==> config.mk <==
export PLATFORM = ihp-sg13g2
export DESIGN_NAME = mem_req_arbiter
export DESIGN_NICKNAME = d
export VERILOG_FILES = /design/src/rtl/mem_arb_pkg.sv /design/src/rtl/mem_req_arbiter_rr_pick.sv /design/src/rtl/mem_req_arbiter.sv
export SDC_FILE = /design/constraint.sdc
export NUM_CORES = 1
export LEC_CHECK = 0
export BUFFER_PORTS_ARGS = -buffer_cell sg13g2_buf_2
export CAP_MARGIN = 10
export CORE_AREA = 17 17 80 83
export CTS_CLUSTER_SIZE = 5
export DETAILED_ROUTE_END_ITERATION = 10
export DIE_AREA = 0 0 97 100
export SYNTH_ARGS = -nofsm -noshare
export SYNTH_HDL_FRONTEND = slang
export SYNTH_SLANG_ARGS = --single-unit
==> constraint.sdc <==
create_clock -name clk -period 2.1 [get_ports clk]
set_clock_uncertainty 0.2 [all_clocks]
set_input_delay 0.525 -clock clk [delete_from_list [all_inputs] [get_ports clk]]
set_output_delay 0.525 -clock clk [all_outputs]
set_load 0.02 [all_outputs]
==> src/rtl/mem_arb_pkg.sv <==
// -----------------------------------------------------------------------------
// mem_arb_pkg
// Shared types and constants for the memory request arbiter and the
// look-ahead-buffered memory controller it feeds.
//   arb_state_t   : arbiter FSM states (one-hot)
//   ctrl_state_t  : controller FSM states (one-hot, same encoding style)
//   OCC_SINGLE    : controller-occupied cycles for a single read or a write
//   OCC_BURST     : controller-occupied cycles for a burst read
//   wait_load()   : value loaded into the WAIT counter for a transaction
// -----------------------------------------------------------------------------
package mem_arb_pkg;

    typedef enum logic [2:0] {
        IDLE  = 3'b001,
        ISSUE = 3'b010,
        WAIT  = 3'b100
    } arb_state_t;

    typedef enum logic [5:0] {
        C_IDLE  = 6'b000001,
        C_READ1 = 6'b000010,
        C_READ2 = 6'b000100,
        C_READ3 = 6'b001000,
        C_READ4 = 6'b010000,
        C_WRITE = 6'b100000
    } ctrl_state_t;

    localparam int unsigned OCC_SINGLE = 32'd1;
    localparam int unsigned OCC_BURST  = 32'd4;

    // Wide enough to hold OCC_BURST-1.
    localparam int unsigned CNT_W = 32'd2;

    // WAIT lasts OCC cycles, so the counter starts at OCC-1 and the
    // transaction ends in the cycle where it reads zero.
    function automatic logic [CNT_W-1:0] wait_load(input logic is_burst);
        logic [CNT_W-1:0] v;
        if (is_burst) begin
            v = CNT_W'(OCC_BURST - 32'd1);
        end else begin
            v = CNT_W'(OCC_SINGLE - 32'd1);
        end
        return v;
    endfunction

endpackage

==> src/rtl/mem_req_arbiter_rr_pick.sv <==
// -----------------------------------------------------------------------------
// rr_pick
// Purely combinational round-robin picker: returns the first pending request
// at or after ptr, wrapping modulo NREQ.
//   req   [NREQ-1:0] : pending request levels
//   ptr   [IW-1:0]   : highest-priority position
//   valid            : at least one request pending
//   idx   [IW-1:0]   : index of the winning request (0 when !valid)
// -----------------------------------------------------------------------------
module rr_pick #(
    parameter int NREQ = 2,
    parameter int IW   = $clog2(NREQ)
) (
    input  logic [NREQ-1:0] req,
    input  logic [IW-1:0]   ptr,
    output logic            valid,
    output logic [IW-1:0]   idx
);

    // Position of the k-th candidate after ptr, wrapped into 0..NREQ-1.
    function automatic logic [IW-1:0] cand(input logic [IW-1:0] base, input int k);
        int sum;
        sum = (int'(base) + k) % NREQ;
        return IW'(sum);
    endfunction

    logic [IW-1:0] c_s;

    // Scan from the farthest candidate to the nearest one so that the nearest
    // pending request is the last one written and therefore wins.
    always_comb begin
        valid = 1'b0;
        idx   = '0;
        c_s   = '0;
        for (int k = NREQ - 1; k >= 0; k--) begin
            c_s   = cand(ptr, k);
            valid = valid | req[c_s];
            idx   = req[c_s] ? c_s : idx;
        end
    end

endmodule

==> src/rtl/mem_req_arbiter.sv <==
// -----------------------------------------------------------------------------
// mem_req_arbiter
// Round-robin arbiter sharing one memory controller among NREQ requesters.
// A pending request is picked in IDLE, issued to the controller as a one-cycle
// mem pulse (ISSUE), and the arbiter then waits (WAIT) until the controller
// is back in its IDLE state before sampling requests again.
// All outputs come straight from flops whose next values follow next_state,
// so there is no combinational path from req to the controller.
//   clk                : system clock, rising edge
//   reset              : asynchronous, active-low reset
//   req       [NREQ]   : request levels, sampled only in IDLE
//   req_rw    [NREQ]   : 1 = read, 0 = write
//   req_burst [NREQ]   : burst flag, honoured only for reads
//   gnt       [NREQ]   : one-hot pulse in the ISSUE cycle
//   done      [NREQ]   : one-hot pulse in the last controller-occupied cycle
//   mem                : controller start, high only in ISSUE
//   rw, burst          : controller direction/burst, held ISSUE..end of WAIT
//   busy               : high in ISSUE and WAIT
// -----------------------------------------------------------------------------
module mem_req_arbiter
    import mem_arb_pkg::*;
#(
    parameter int NREQ = 2
) (
    input  logic            clk,
    input  logic            reset,
    input  logic [NREQ-1:0] req,
    input  logic [NREQ-1:0] req_rw,
    input  logic [NREQ-1:0] req_burst,
    output logic [NREQ-1:0] gnt,
    output logic [NREQ-1:0] done,
    output logic            mem,
    output logic            rw,
    output logic            burst,
    output logic            busy
);

    localparam int IW = $clog2(NREQ);

    function automatic logic [NREQ-1:0] onehot(input logic [IW-1:0] i);
        logic [NREQ-1:0] v;
        v    = '0;
        v[i] = 1'b1;
        return v;
    endfunction

    // The requester just served drops to lowest priority.
    function automatic logic [IW-1:0] next_ptr(input logic [IW-1:0] i);
        logic [IW-1:0] r;
        if (i == IW'(NREQ - 1)) begin
            r = '0;
        end else begin
            r = i + IW'(1);
        end
        return r;
    endfunction

    arb_state_t       state_q, state_d;
    logic [IW-1:0]    ptr_q,   ptr_d;
    logic [IW-1:0]    idx_q,   idx_d;
    logic [CNT_W-1:0] cnt_q,   cnt_d;
    logic             rw_q,    rw_d;
    logic             burst_q, burst_d;
    logic [NREQ-1:0]  gnt_q,   gnt_d;
    logic [NREQ-1:0]  done_q,  done_d;
    logic             mem_q,   mem_d;
    logic             busy_q,  busy_d;

    logic             pick_valid_s;
    logic [IW-1:0]    pick_idx_s;

    rr_pick #(
        .NREQ (NREQ),
        .IW   (IW)
    ) u_rr_pick (
        .req   (req),
        .ptr   (ptr_q),
        .valid (pick_valid_s),
        .idx   (pick_idx_s)
    );

    // Next state, pointer, WAIT counter and the latched transaction attributes.
    always_comb begin
        state_d = state_q;
        ptr_d   = ptr_q;
        idx_d   = idx_q;
        cnt_d   = cnt_q;
        rw_d    = rw_q;
        burst_d = burst_q;
        case (state_q)
            IDLE: begin
                if (pick_valid_s) begin
                    state_d = ISSUE;
                    idx_d   = pick_idx_s;
                    ptr_d   = next_ptr(pick_idx_s);
                    rw_d    = req_rw[pick_idx_s];
                    // A write never bursts, whatever its burst flag says.
                    burst_d = req_burst[pick_idx_s] & req_rw[pick_idx_s];
                end else begin
                    rw_d    = 1'b0;
                    burst_d = 1'b0;
                end
            end
            ISSUE: begin
                state_d = WAIT;
                cnt_d   = wait_load(burst_q);
            end
            WAIT: begin
                if (cnt_q == '0) begin
                    state_d = IDLE;
                    rw_d    = 1'b0;
                    burst_d = 1'b0;
                end else begin
                    cnt_d = cnt_q - CNT_W'(1);
                end
            end
            default: begin
                // Corrupted one-hot state: fall back to a clean IDLE.
                state_d = IDLE;
                cnt_d   = '0;
                rw_d    = 1'b0;
                burst_d = 1'b0;
            end
        endcase
    end

    // Look-ahead outputs: derived from the next state so they can be flopped.
    always_comb begin
        gnt_d  = '0;
        done_d = '0;
        mem_d  = 1'b0;
        busy_d = 1'b0;
        case (state_d)
            ISSUE: begin
                gnt_d  = onehot(idx_d);
                mem_d  = 1'b1;
                busy_d = 1'b1;
            end
            WAIT: begin
                busy_d = 1'b1;
                // The WAIT cycle with a zero count is the controller's last one.
                if (cnt_d == '0) begin
                    done_d = onehot(idx_d);
                end else begin
                    done_d = '0;
                end
            end
            default: begin
                gnt_d  = '0;
                done_d = '0;
                mem_d  = 1'b0;
                busy_d = 1'b0;
            end
        endcase
    end

    // State and output registers; reset abandons any transaction in flight.
    always_ff @(posedge clk or negedge reset) begin
        if (!reset) begin
            state_q <= IDLE;
            ptr_q   <= '0;
            idx_q   <= '0;
            cnt_q   <= '0;
            rw_q    <= 1'b0;
            burst_q <= 1'b0;
            gnt_q   <= '0;
            done_q  <= '0;
            mem_q   <= 1'b0;
            busy_q  <= 1'b0;
        end else begin
            state_q <= state_d;
            ptr_q   <= ptr_d;
            idx_q   <= idx_d;
            cnt_q   <= cnt_d;
            rw_q    <= rw_d;
            burst_q <= burst_d;
            gnt_q   <= gnt_d;
            done_q  <= done_d;
            mem_q   <= mem_d;
            busy_q  <= busy_d;
        end
    end

    assign gnt   = gnt_q;
    assign done  = done_q;
    assign mem   = mem_q;
    assign rw    = rw_q;
    assign burst = burst_q;
    assign busy  = busy_q;

endmodule

## Yosys cells after proc, flatten, opt, wreduce, memory -nomap -nowiden

Index checks and enable logic that the tools add are counted.

- Register bits: 15
- Input port bits: 8
- Logic and storage cells: 64

- Add/sub/neg operators: 3
- $lt $le $gt $ge: 5
- Equality and inequality tests: 6
- Muxes and demuxes: 31
- Bitwise logic cells: 3
- Reductions and logical operators: 6

Operators by type and width:

| kind | number |
|---|---|
| 1-bit 2-to-1 mux | 19 |
| 2-bit 2-to-1 mux | 5 |
| 3-bit case mux with 3 select lines | 1 |
| 1-bit by 2-bit < comparator with 1-bit output, second input constant | 4 |
| 3-bit by 2-bit equality test with 1-bit output, second input constant | 2 |
| 3-bit equality test, second input constant | 2 |
| 3-bit 2-to-1 mux | 2 |
| 1-bit case mux with 3 select lines | 2 |
| 2-bit case mux with 3 select lines | 1 |
| 2-bit zero test | 2 |
| 2-bit AND reduction | 2 |
| 3-bit by 1-bit equality test with 1-bit output, second input constant | 1 |
| 1-bit adder, second input constant | 2 |
| 2-bit inequality test, second input constant | 1 |
| 2-bit OR reduction | 1 |
| 2-bit by 1-bit subtractor with 2-bit output, second input constant | 1 |
| 1-bit bitwise AND | 1 |
| 1-bit demux with 1-bit select | 1 |
| 1-bit >= comparator, second input constant | 1 |
| 1-bit logical AND | 1 |
| 1-bit NOT | 1 |
| 1-bit OR | 1 |

## Logic depth before layout (Yosys ltp)

Gate-level depths: netlist of run 1.

- Word-level depth: 13
- Depth in mapped cells: 5
- Gate-level depth less buffers: 4

## Modules after synthesis

From an unflattened synthesis of run 1, not the netlist that was laid out.

- Cells, all modules: 56
- Area, all modules: 1088.6 um^2

By module, submodules not included:

| module | instances | cells an instance | area an instance (um^2) | seq. area each (um^2) |
|---|---|---|---|---|
| mem_req_arbiter | 1 | 53 | 1061.3 | 685.8 |
| rr_pick | 1 | 3 | 27.2 | 0.0 |

## Worst setup path after synthesis of run 1

OpenSTA, ideal clock, no wires.

- Path kind: input to register
- Start: input req[0]
- End: register done_q[1] (netlist: done[1])
- Data arrival time: 0.978 ns
- Required time: 1.779 ns
- Slack: 0.801 ns
- Cell stages on the path: 4
- Path buffers: 1
- Cell sequence: o21ai_1 buf_4 mux2_2 nor2b_1

- Cells in the longest elaborated chain, start to end: 12
- Elaborated cells between the ends (all ways): 19
- Classes of those cells: 2 x order compare; 1 x eq/ne; 14 x mux; 1 x bitwise; 1 x reduce/logical

RTL lines:

| element | line | RTL |
|---|---|---|
| start: declaration | mem_req_arbiter.sv:27 | `input logic [NREQ-1:0] req,` |
| 1-bit 2-to-1 mux (implied by the code) (2 in a row) | mem_req_arbiter_rr_pick.sv:37, mem_req_arbiter_rr_pick.sv:38 |  |
| 1-bit 2-to-1 mux (2 in a row) | mem_req_arbiter_rr_pick.sv:38 | `idx = req[c_s] ? c_s : idx;` |
| 1-bit 2-to-1 mux (*) | mem_req_arbiter.sv:92 | `if (pick_valid_s) begin` |
| 1-bit 2-to-1 mux (*) | mem_req_arbiter.sv:90 | `case (state_q)` |
| via idx_d | mem_req_arbiter.sv:60 | `logic [IW-1:0] idx_q, idx_d;` |
| 1-bit by 2-bit < comparator with 1-bit output (implied by the code) / 1-bit >= comparator (equally long branches) | mem_req_arbiter.sv:43 | `v[i] = 1'b1;` |
| 1-bit logical AND (implied by the code) | mem_req_arbiter.sv:43 |  |
| 1-bit 2-to-1 mux (implied by the code) | mem_req_arbiter.sv:43 |  |
| 1-bit demux with 1-bit select (*) | mem_req_arbiter.sv:43 |  |
| 2-bit 2-to-1 mux (*) | mem_req_arbiter.sv:142 | `if (cnt_d == '0) begin` |
| 2-bit 2-to-1 mux (*) | mem_req_arbiter.sv:133 | `case (state_d)` |
| via done_d[1] | mem_req_arbiter.sv:65 | `logic [NREQ-1:0] done_q, done_d;` |
| end signal: assignment | mem_req_arbiter.sv:178 | `done_q <= done_d;` |
| end: declaration | mem_req_arbiter.sv:65 |  |

Mark *: on every way through the listed nets, which the timed path passes. The rest lies on a longest branch. The select of a mux whose other input is x is not followed.
A chain may end at the register's enable or synchronous reset.

## Worst setup path after layout of run 1

- Start: input req[1]
- End: register done_q[1] (netlist: done[1])

The elaborated chain is that of the path after synthesis.

==> results of run 1 <==
-- synthesized netlist by cell type, drive strengths merged (2+ instances only) --
| master | count | share of area [%] |
|---|---|---|
| nand2b | 6 | 5.0 |
| nor2 | 7 | 4.7 |
| nand2 | 5 | 3.3 |
| dfrbpq | 14 | 63 |
| a21oi | 2 | 1.7 |
| nand3 | 2 | 1.7 |
| mux2 | 3 | 5.2 |
| nor3 | 2 | 2.3 |
| o21ai | 7 | 5.8 |
| and2 | 2 | 1.7 |
-- worst reg2reg max path: cells and delay by family, from the launching register on --
family,cells,stage delay [ns]
DFF,1,0.26
and+or+nand+nor,2,0.20
AOI/OAI and AO/OA,1,0.20
muxes,1,0.20
-- final cells by class --
| cell class | instances | share of cell area, % |
|---|---|---|
| Sequential cell | 14 | 55.0 |
| Multi-Input combinational cell | 40 | 30.9 |
| Timing Repair Buffer | 16 | 11.5 |
| Clock buffer | 3 | 2.18 |
| Inverter | 1 | 0.437 |
-- kinds of logic (layout without fill, tap and decap cells) --
kind of cell / count (synthesis) / in the layout / share of synthesized area [%]
simple gates: 27 / 27 / 21.5
mux: 3 / 3 / 5.16
buf+inv: 2 / 20 / 1.83
flops: 14 / 14 / 62.9
compound gates: 10 / 10 / 8.65
-- power by group through the flow --
stage / Sequential, mW / Combinational [mW] / Clock, mW
6_report: 0.518 / 0.190 / 0.0798
5_1_grt: 0.526 / 0.210 / 0.0938
4_1_cts: 0.518 / 0.193 / 0.0825
3_5_place_dp: 0.526 / 0.193 / 0
3_3_place_gp: 0.528 / 0.191 / 0
2_1_floorplan: 0.545 / 0.114 / 0
-- routing by layer --
layer	track usage (%)	wire length (microns)	part of all wire, %
Metal2	6.18	787	46
Metal3	5.51	909	53
Metal4	0	23	1.3
Metal5	0	0	0
-- worst max path at each step --
stage	end	slack [ns]	cells past startpoint	start
final	done[1]$_DFF_PN0_	0.72	4	req[1]
after global placement	done[1]$_DFF_PN0_	0.56	4	req[1]
after detailed placement	done[1]$_DFF_PN0_	0.54	4	req[0]
after global routing	done[1]$_DFF_PN0_	0.69	4	req[1]
after CTS	done[1]$_DFF_PN0_	0.73	4	req[1]
after floorplan	done[1]$_DFF_PN0_	0.80	4	req[0]
-- registers in the layout (all words and copies together), names as in the netlist --
signal,flops
done,2
idx_q,1
burst,1
cnt_q,2
rw,1
gnt,2
ptr_q,1
state_q,3
busy,1
==> results.ini, run 1 <==
[synthesis]
syn_nets=64
ys.flop_type=dfrbpq_1
synth_seq_cells=14
syn_area_per_cell_sq_um=19.5
synth_cell_types=18
yosys_warnings=1
synth_cells=56
synth_area_sq_mm=0.00109
yosysSeqAreaShare_pct=62.9

[pwr]
ir_worst_vdd_uv=1240
clockPowerShare_pct=10.1
swShare_pct=23.9
seqPwrFrac_pct=65.8
pwr-share-comb_pct=24.1
p_switching_mw=0.188
p_total_mw=0.787
powerDensity_mw_per_mm2=631
internal_power_mw=0.599
cellLeakagePower_nw=162

[global_route]
grt_overflow=0
grt_util_all_layers_pct=2.91
antenna_found_initial=0
grt_pass1_wl_mm=2.96
grt_max_degree=9
grt_pass1_vias=495

[setup_path]
path_delay_family=compound AO/OA/AOI/OAI gates
r2r-end=done[1]$_DFF_PN0_
cp_cell_sequence=buf_2 -> o21ai_1 -> mux2_2 -> nor2b_1
reg2reg_from=state_q[1]$_DFF_PN0_
path_buf_inv=1
crit_slowest_cell=o21ai_1
crit_path_max_incr_delay_ns=0.31
startpoint_type=primary input
required_ns=1.96
reg2regPathDepth=4
arrival_ns=1.24
end_kind=register
crit_fanout=8
r2r_slack_ns=0.91
path_class=in -> reg

[clock_tree]
cts_buffers=3
cts_tree=done
clockRootBuffer=buf_2
cts_resized=0
cts_setup_buffers=0
cts.clk_slew.worst_paths_ns=0.08
htree_levels=1
cts_hold_buf=0
clock_sinks=14
clk_latency_ns=0.18
cts.path.max_buffers=2

[final_layout]
antenna-diode-count=0
ff_latch_area_sq_um=686
finalNonFillerCells=74
design_area_sq_mm=0.00125
fin_nets=84
layout_commonest_cell=buf_2
final_util_pct=33.0
final_cell_mix=buf_2, dfrbpq_1, nor2_1, o21ai_1, nand2b_1
nFillCells=256
multi_input_area_sq_um=385
syn_to_final_growth_pct=14.3
drive_gt1_share_pct=27.0

[die]
taps=0
fp.dieArea_sq_mm=0.00970
die_h_microns=100
initial_utilization_pct=28.9
die_width_microns=97
io_pins=16
core_sq_mm=0.00377
rows=16

[detailed_routing]
antenna_left=0
via_per_inst=5.88
vias=435
routedWlPerCell_microns=23.2
drtIter0Drc=36
dr.pass1.iters=4
drt-total-wl_mm=1.72
post-route-drc-count=0

[timing]
finalCriticalPeriod_ns=1.38
finalSetupTns_ns=0
hold_violations=0
max-slew-margin-rel_pct=85.3
final.period_utilization_pct=65.9
drv_fanout=0
finalMaxSlewViolations=0
hold_ws_ns=0.112
fmax_ghz=0.723
rsz0062_at_grt=false
worstMarginPinSlew_ns=0.368
setup_viol=0
setup_slack_ns=0.716

[placement]
place_area_sq_mm=0.00122
place_ws_ns=0.540
io_buffers=15
place_congestion=0.522
hpwl_mm=1.32
post-place-cells=71

[min_path]
holdCritPathClass=reg -> reg
whs_endpoint=rw$_DFFE_PN0P_
whs_path_depth=2
min-delay-start=rw$_DFFE_PN0P_

[status]
status=finished clean

[run]
cap_violations=0

No activity file was read; power rests on OpenSTA's default activity.
==> run 2, diff against run 1 <==
- clock period: 2.1 -> 1.1 ns (I/O delays scaled with it)
==> run 2 against run 1 <==
- final cell count grew 6.8%
- total power grew 95%
- combinational power grew 120%
- sequential cell count is the same
- register-to-register slack lost 0.85 ns
- hold slack lost 0.0064 ns
- wire length grew 2.0%
- first-iteration DRC count shrank 11%
- sequential power grew 88%
- via count shrank 1.6%
- cell area grew 4.7%
- global-route usage is essentially flat
- highest routed layer unchanged
==> results.ini, run 2 (synthesized netlist as in run 1, its figures left out) <==
[placement]
place_area_sq_mm=0.00127  ; +4.5%
hpwl_mm=1.47  ; +12%
place_congestion=0.506  ; -3.2%
io_buffers=15  ; unchanged
place_ws_ns=-0.0174  ; -0.557 ns

[timing]
fmax_ghz=0.959
drv_fanout=0  ; unchanged
setup_viol=0  ; unchanged
hold_violations=0  ; unchanged
worstMarginPinSlew_ns=0.153  ; -0.215 ns
rsz0062_at_grt=false
final.period_utilization_pct=94.8
finalMaxSlewViolations=0  ; unchanged
hold_ws_ns=0.105  ; -0.00640 ns
max-slew-margin-rel_pct=93.9  ; +8.6 points
setup_slack_ns=0.0576  ; -0.659 ns
finalCriticalPeriod_ns=1.04

[clock_tree]
cts.path.max_buffers=2  ; unchanged
htree_levels=1  ; unchanged
clock_sinks=14  ; unchanged
cts_tree=done
clockRootBuffer=buf_2
clk_latency_ns=0.17  ; about the same
cts.clk_slew.worst_paths_ns=0.07  ; about the same
cts_buffers=3  ; unchanged
cts_setup_buffers=0  ; unchanged
cts_hold_buf=0  ; unchanged

[detailed_routing]
dr_wl_metal3_microns=875  ; -3.7%
vias=428  ; -1.6%
antenna_left=0  ; unchanged
routedWlPerCell_microns=22.2  ; -4.4%
wl_metal4_microns=8  ; -65%
post-route-drc-count=0  ; unchanged
metal2_length_microns=872  ; +11%
dr.pass1.iters=4  ; unchanged
via_per_inst=5.42  ; -7.8%
drt-total-wl_mm=1.76  ; +2.0%
drtIter0Drc=32  ; -11%

[final_layout]
layout_commonest_cell=buf_2
largest_register_ff_count=3  ; unchanged
final_util_pct=34.6  ; +1.5 points
final_cell_mix=buf_2, dfrbpq_1, nor2_1, o21ai_1, nand2b_1
syn_to_final_growth_pct=19.6
drive_gt1_share_pct=30.4  ; +3.4 points
design_area_sq_mm=0.00130  ; +4.7%
antenna-diode-count=0  ; unchanged
fin_nets=89  ; +6.0%
top_register=state_q

[die]
die_h_microns=100  ; unchanged
die_width_microns=97  ; unchanged
io_pins=16  ; unchanged
taps=0  ; unchanged
core_sq_mm=0.00377  ; unchanged
rows=16  ; unchanged
initial_utilization_pct=28.9  ; unchanged
fp.dieArea_sq_mm=0.00970  ; unchanged

[setup_path]
startpoint_type=register
path_delay_family=flip-flops
path_class=reg -> reg
crit_slowest_cell=dfrbpq_2
crit_path_max_incr_delay_ns=0.23  ; -0.08 ns
arrival_ns=0.90  ; -0.34 ns
path_buf_inv=1  ; unchanged
crit_path_start=state_q[1]$_DFF_PN0_
end_kind=register
cp_cell_sequence=nor3_2 -> o21ai_1 -> buf_2 -> nor2_1 -> a21o_1
reg2reg_from=state_q[1]$_DFF_PN0_
crit_fanout=7  ; -1
required_ns=0.96  ; -1.00 ns

[global_route]
grt_util_all_layers_pct=2.86  ; -0.045 points
grt_max_degree=9  ; unchanged
grt_pass1_vias=469  ; -5.3%
antenna_found_initial=0  ; unchanged
grt_overflow=0  ; unchanged
grt_pass1_wl_mm=2.81  ; -5.1%

[min_path]
min-delay-start=rw$_DFFE_PN0P_
holdCritPathClass=reg -> reg

[pwr]
powerDensity_mw_per_mm2=1180  ; +87%
cellLeakagePower_nw=158  ; -2.3%
p_total_mw=1.54  ; +95%
ir_worst_vdd_uv=6130  ; +390%

[run]
cap_violations=0  ; unchanged

[status]
status=finished clean

==> run 2: cell count changes in the layout (fill, tap and decap cells not counted) <==
cell / change
buf_1: +3
dfrbpq_1: -2
dfrbpq_2: +2
buf_2: +1
buf_8: +1
==> run 2: path summary, 6_finish.rpt <==
check	endpoint	slack, ns	depth (start not counted)
min in group asynchronous	gnt[1]$_DFF_PN0_	0.15	1
max in group asynchronous	cnt_q[1]$_DFF_PN0_	0.43	2
min	rw$_DFFE_PN0P_	0.11	2
max reg2reg	ptr_q$_DFFE_PN0P_	0.06	5
max	ptr_q$_DFFE_PN0P_	0.06	5
min reg2reg	rw$_DFFE_PN0P_	0.11	2
==> run 2: final cells by class <==
cell class	instances	area, sq um
sequential	14	689
clock buffer	3	27.2
fill	258	2470
timing repair buffer	21	198
inverter	1	5.44
multi-input combinational	40	385
==> run 2: layer usage <==
layer   part of all wire, %  vias up  global-route usage, %
Metal1                    -      245                      -
Metal5                    0        -                      0
Metal2                   50      179                   6.66
Metal4                 0.46        0                      0
Metal3                   50        4                   5.01
==> run 2: timing repair <==
item / CTS / global route
endpoints found under the hold margin: 0 / 0
gates resized for setup: 0 / 2
endpoints found under the setup margin: 0 / 4
==> run 2: through the flow <==
step	TNS, ns	std cells
floorplan	0	56
global placement	0	76
detailed placement	-0.0254	76
CTS	0	79
global route	0	79
finish	0	79
==> run 2: worst register-to-register path: stages, from the launching register on <==
cell and delay, ns:
dfrbpq_2 0.23, nor3_2 0.11, o21ai_1 0.10, buf_2 0.13
nor2_1 0.09, a21o_1 0.08
==> run 2: report_power, final <==
| group | total [mW] | internal [mW] | switching (mW) |
|---|---|---|---|
| Clock | 0.145 | 0.0548 | 0.0904 |
| Sequential | 0.976 | 0.916 | 0.0605 |
| Combinational | 0.417 | 0.200 | 0.217 |
| Total | 1.54 | 1.17 | 0.367 |
==> run 3, diff against run 2 <==
==> constraint.sdc (replaced) <==
create_clock -name clk -period 1.05 [get_ports clk]
set_clock_uncertainty 0.2 [all_clocks]
set_input_delay 0.315 -clock clk [delete_from_list [all_inputs] [get_ports clk]]
set_output_delay 0.315 -clock clk [all_outputs]
set_load 0.02 [all_outputs]
==> run 3 against run 2 <==
- the flow now finishes with violations (negative setup slack)
- setup slack lost 0.074 ns
- register-to-register slack lost 0.07 ns
- core utilization grew 4.0 points
- sequential share of layout area shrank 5.3 points
- sequential power grew 5%
- cell area grew 12%
- wire length grew 7.5%
- critical path type is now reg -> out
- critical endpoint is now mem
- largest power group unchanged
==> results.ini, run 3 (synthesized netlist as in run 1, its figures left out) <==
[timing]
hold_violations=0  ; unchanged
fmax_ghz=0.938
max-slew-margin-rel_pct=94.1  ; +0.18 points
rsz0062_at_grt=true
worstMarginPinSlew_ns=0.148  ; -0.00454 ns
final.period_utilization_pct=102
drv_fanout=0  ; unchanged
setup_slack_ns=-0.0163  ; -0.0739 ns
setup_viol=5  ; +5
finalCriticalPeriod_ns=1.07
finalMaxSlewViolations=0  ; unchanged
hold_ws_ns=0.117  ; +0.0118 ns

[final_layout]
antenna-diode-count=0  ; unchanged
largest_register_ff_count=3  ; unchanged
fin_nets=98  ; +10%
layout_commonest_cell=buf_2
drive_gt1_share_pct=35.2  ; +4.8 points
final_cell_mix=buf_2, dfrbpq_1, buf_1, o21ai_1, nand2b_1
syn_to_final_growth_pct=33.6
top_register=state_q

[global_route]
antenna_found_initial=0  ; unchanged
grt_pass1_vias=499  ; +6.4%
grt_util_all_layers_pct=3.01  ; +0.14 points
grt_max_degree=8  ; -1
grt_overflow=0  ; unchanged
grt_pass1_wl_mm=2.96  ; +5.4%

[detailed_routing]
drtIter0Drc=16  ; -50%
wl_metal4_microns=11  ; +38%
via_per_inst=5.36  ; -1.0%
dr.pass1.iters=2  ; -2
drt-total-wl_mm=1.89  ; +7.5%
post-route-drc-count=0  ; unchanged
metal2_length_microns=939  ; +7.7%
antenna_left=0  ; unchanged
routedWlPerCell_microns=21.4  ; -3.5%
vias=472  ; +10%
dr_wl_metal3_microns=935  ; +6.9%

[setup_path]
arrival_ns=0.55  ; -0.35 ns
path_class=reg -> out
crit_path_max_incr_delay_ns=0.23  ; about the same
cp_cell_sequence=buf_8 -> buf_16
crit_fanout=2  ; -5
required_ns=0.53  ; -0.43 ns
startpoint_type=register
end_kind=output pin
crit_slowest_cell=dfrbpq_2

[clock_tree]
cts_buffers=3  ; unchanged
cts.clk_slew.worst_paths_ns=0.08  ; about the same
htree_levels=1  ; unchanged
clock_sinks=14  ; unchanged
clk_latency_ns=0.17  ; about the same
clockRootBuffer=buf_2
cts_tree=done
cts_hold_buf=0  ; unchanged
cts.path.max_buffers=2  ; unchanged

[die]
taps=0  ; unchanged
core_sq_mm=0.00377  ; unchanged
io_pins=16  ; unchanged
die_h_microns=100  ; unchanged
fp.dieArea_sq_mm=0.00970  ; unchanged
initial_utilization_pct=28.9  ; unchanged
die_width_microns=97  ; unchanged
rows=16  ; unchanged

[placement]
io_buffers=15  ; unchanged
hpwl_mm=1.44  ; -2.1%
place_congestion=0.497  ; -1.7%
place_ws_ns=-0.0749  ; -0.0575 ns

[pwr]
cellLeakagePower_nw=152  ; -4.2%
ir_worst_vdd_uv=13600  ; +120%
powerDensity_mw_per_mm2=1240  ; +5.5%

[status]
violations=negative setup slack
status=complete, but fails checks

[min_path]
holdCritPathClass=reg -> reg

[run]
cap_violations=0  ; unchanged

-- run 3: final timing paths --
path | to | slack [ns] | startpoint | cells past startpoint
min reg2reg | rw$_DFFE_PN0P_ | 0.12 | rw$_DFFE_PN0P_ | 2
max | mem | -0.02 | state_q[1]$_DFF_PN0_ | 2
max reg2reg | done[1]$_DFF_PN0_ | -0.01 | state_q[1]$_DFF_PN0_ | 5
min in group asynchronous | gnt[1]$_DFF_PN0_ | 0.18 | reset | 1
max in group asynchronous | done[0]$_DFF_PN0_ | 0.31 | reset | 2
min | rw$_DFFE_PN0P_ | 0.12 | rw$_DFFE_PN0P_ | 2
-- run 3: stage by stage --
stage	util, %	cells	area (sq um)	setup TNS [ns]	total power [mW]
6_report	38.6	88	1460	-0.0364	1.81
2_1_floorplan	-	56	1090	-0.0513	1.32
3_3_place_gp	34.7	81	1310	-0.284	1.49
3_5_place_dp	34.7	81	1310	-0.339	1.50
5_1_grt	38.6	88	1460	-0.575	1.91
4_1_cts	37.6	87	1420	-0.0154	1.77
-- run 3: layer usage --
layer / share of wire (%) / vias to the layer above / track usage (%)
Metal1: - / 263 / -
Metal2: 50 / 203 / 6.82
Metal3: 50 / 6 / 5.39
Metal4: 0.58 / 0 / 0
Metal5: 0 / - / 0
-- run 3: power by group --
group	total [mW]	internal [mW]	switching, mW
clock network	0.154	0.0574	0.0966
logic	0.637	0.358	0.279
registers	1.02	0.964	0.0570
total	1.81	1.38	0.433
-- run 3: worst max-delay path, delay by kind of cell, from the launching register on --
kind	cells	cell delay (ns)
buffers and inverters	2	0.14
flip-flops	1	0.23
-- run 3: layout make-up --
class / instances / area, sq um
clock buffers: 3 / 27.2
fillers: 247 / 2320
inverters: 1 / 5.44
multi-input cells: 40 / 392
flip-flops and latches: 14 / 693
repair buffers: 30 / 339
-- run 3: timing repair --
action	CTS	global route
gates resized for setup	7	7
pin swaps	3	4
setup endpoints to repair	1	13
setup buffers	3	1
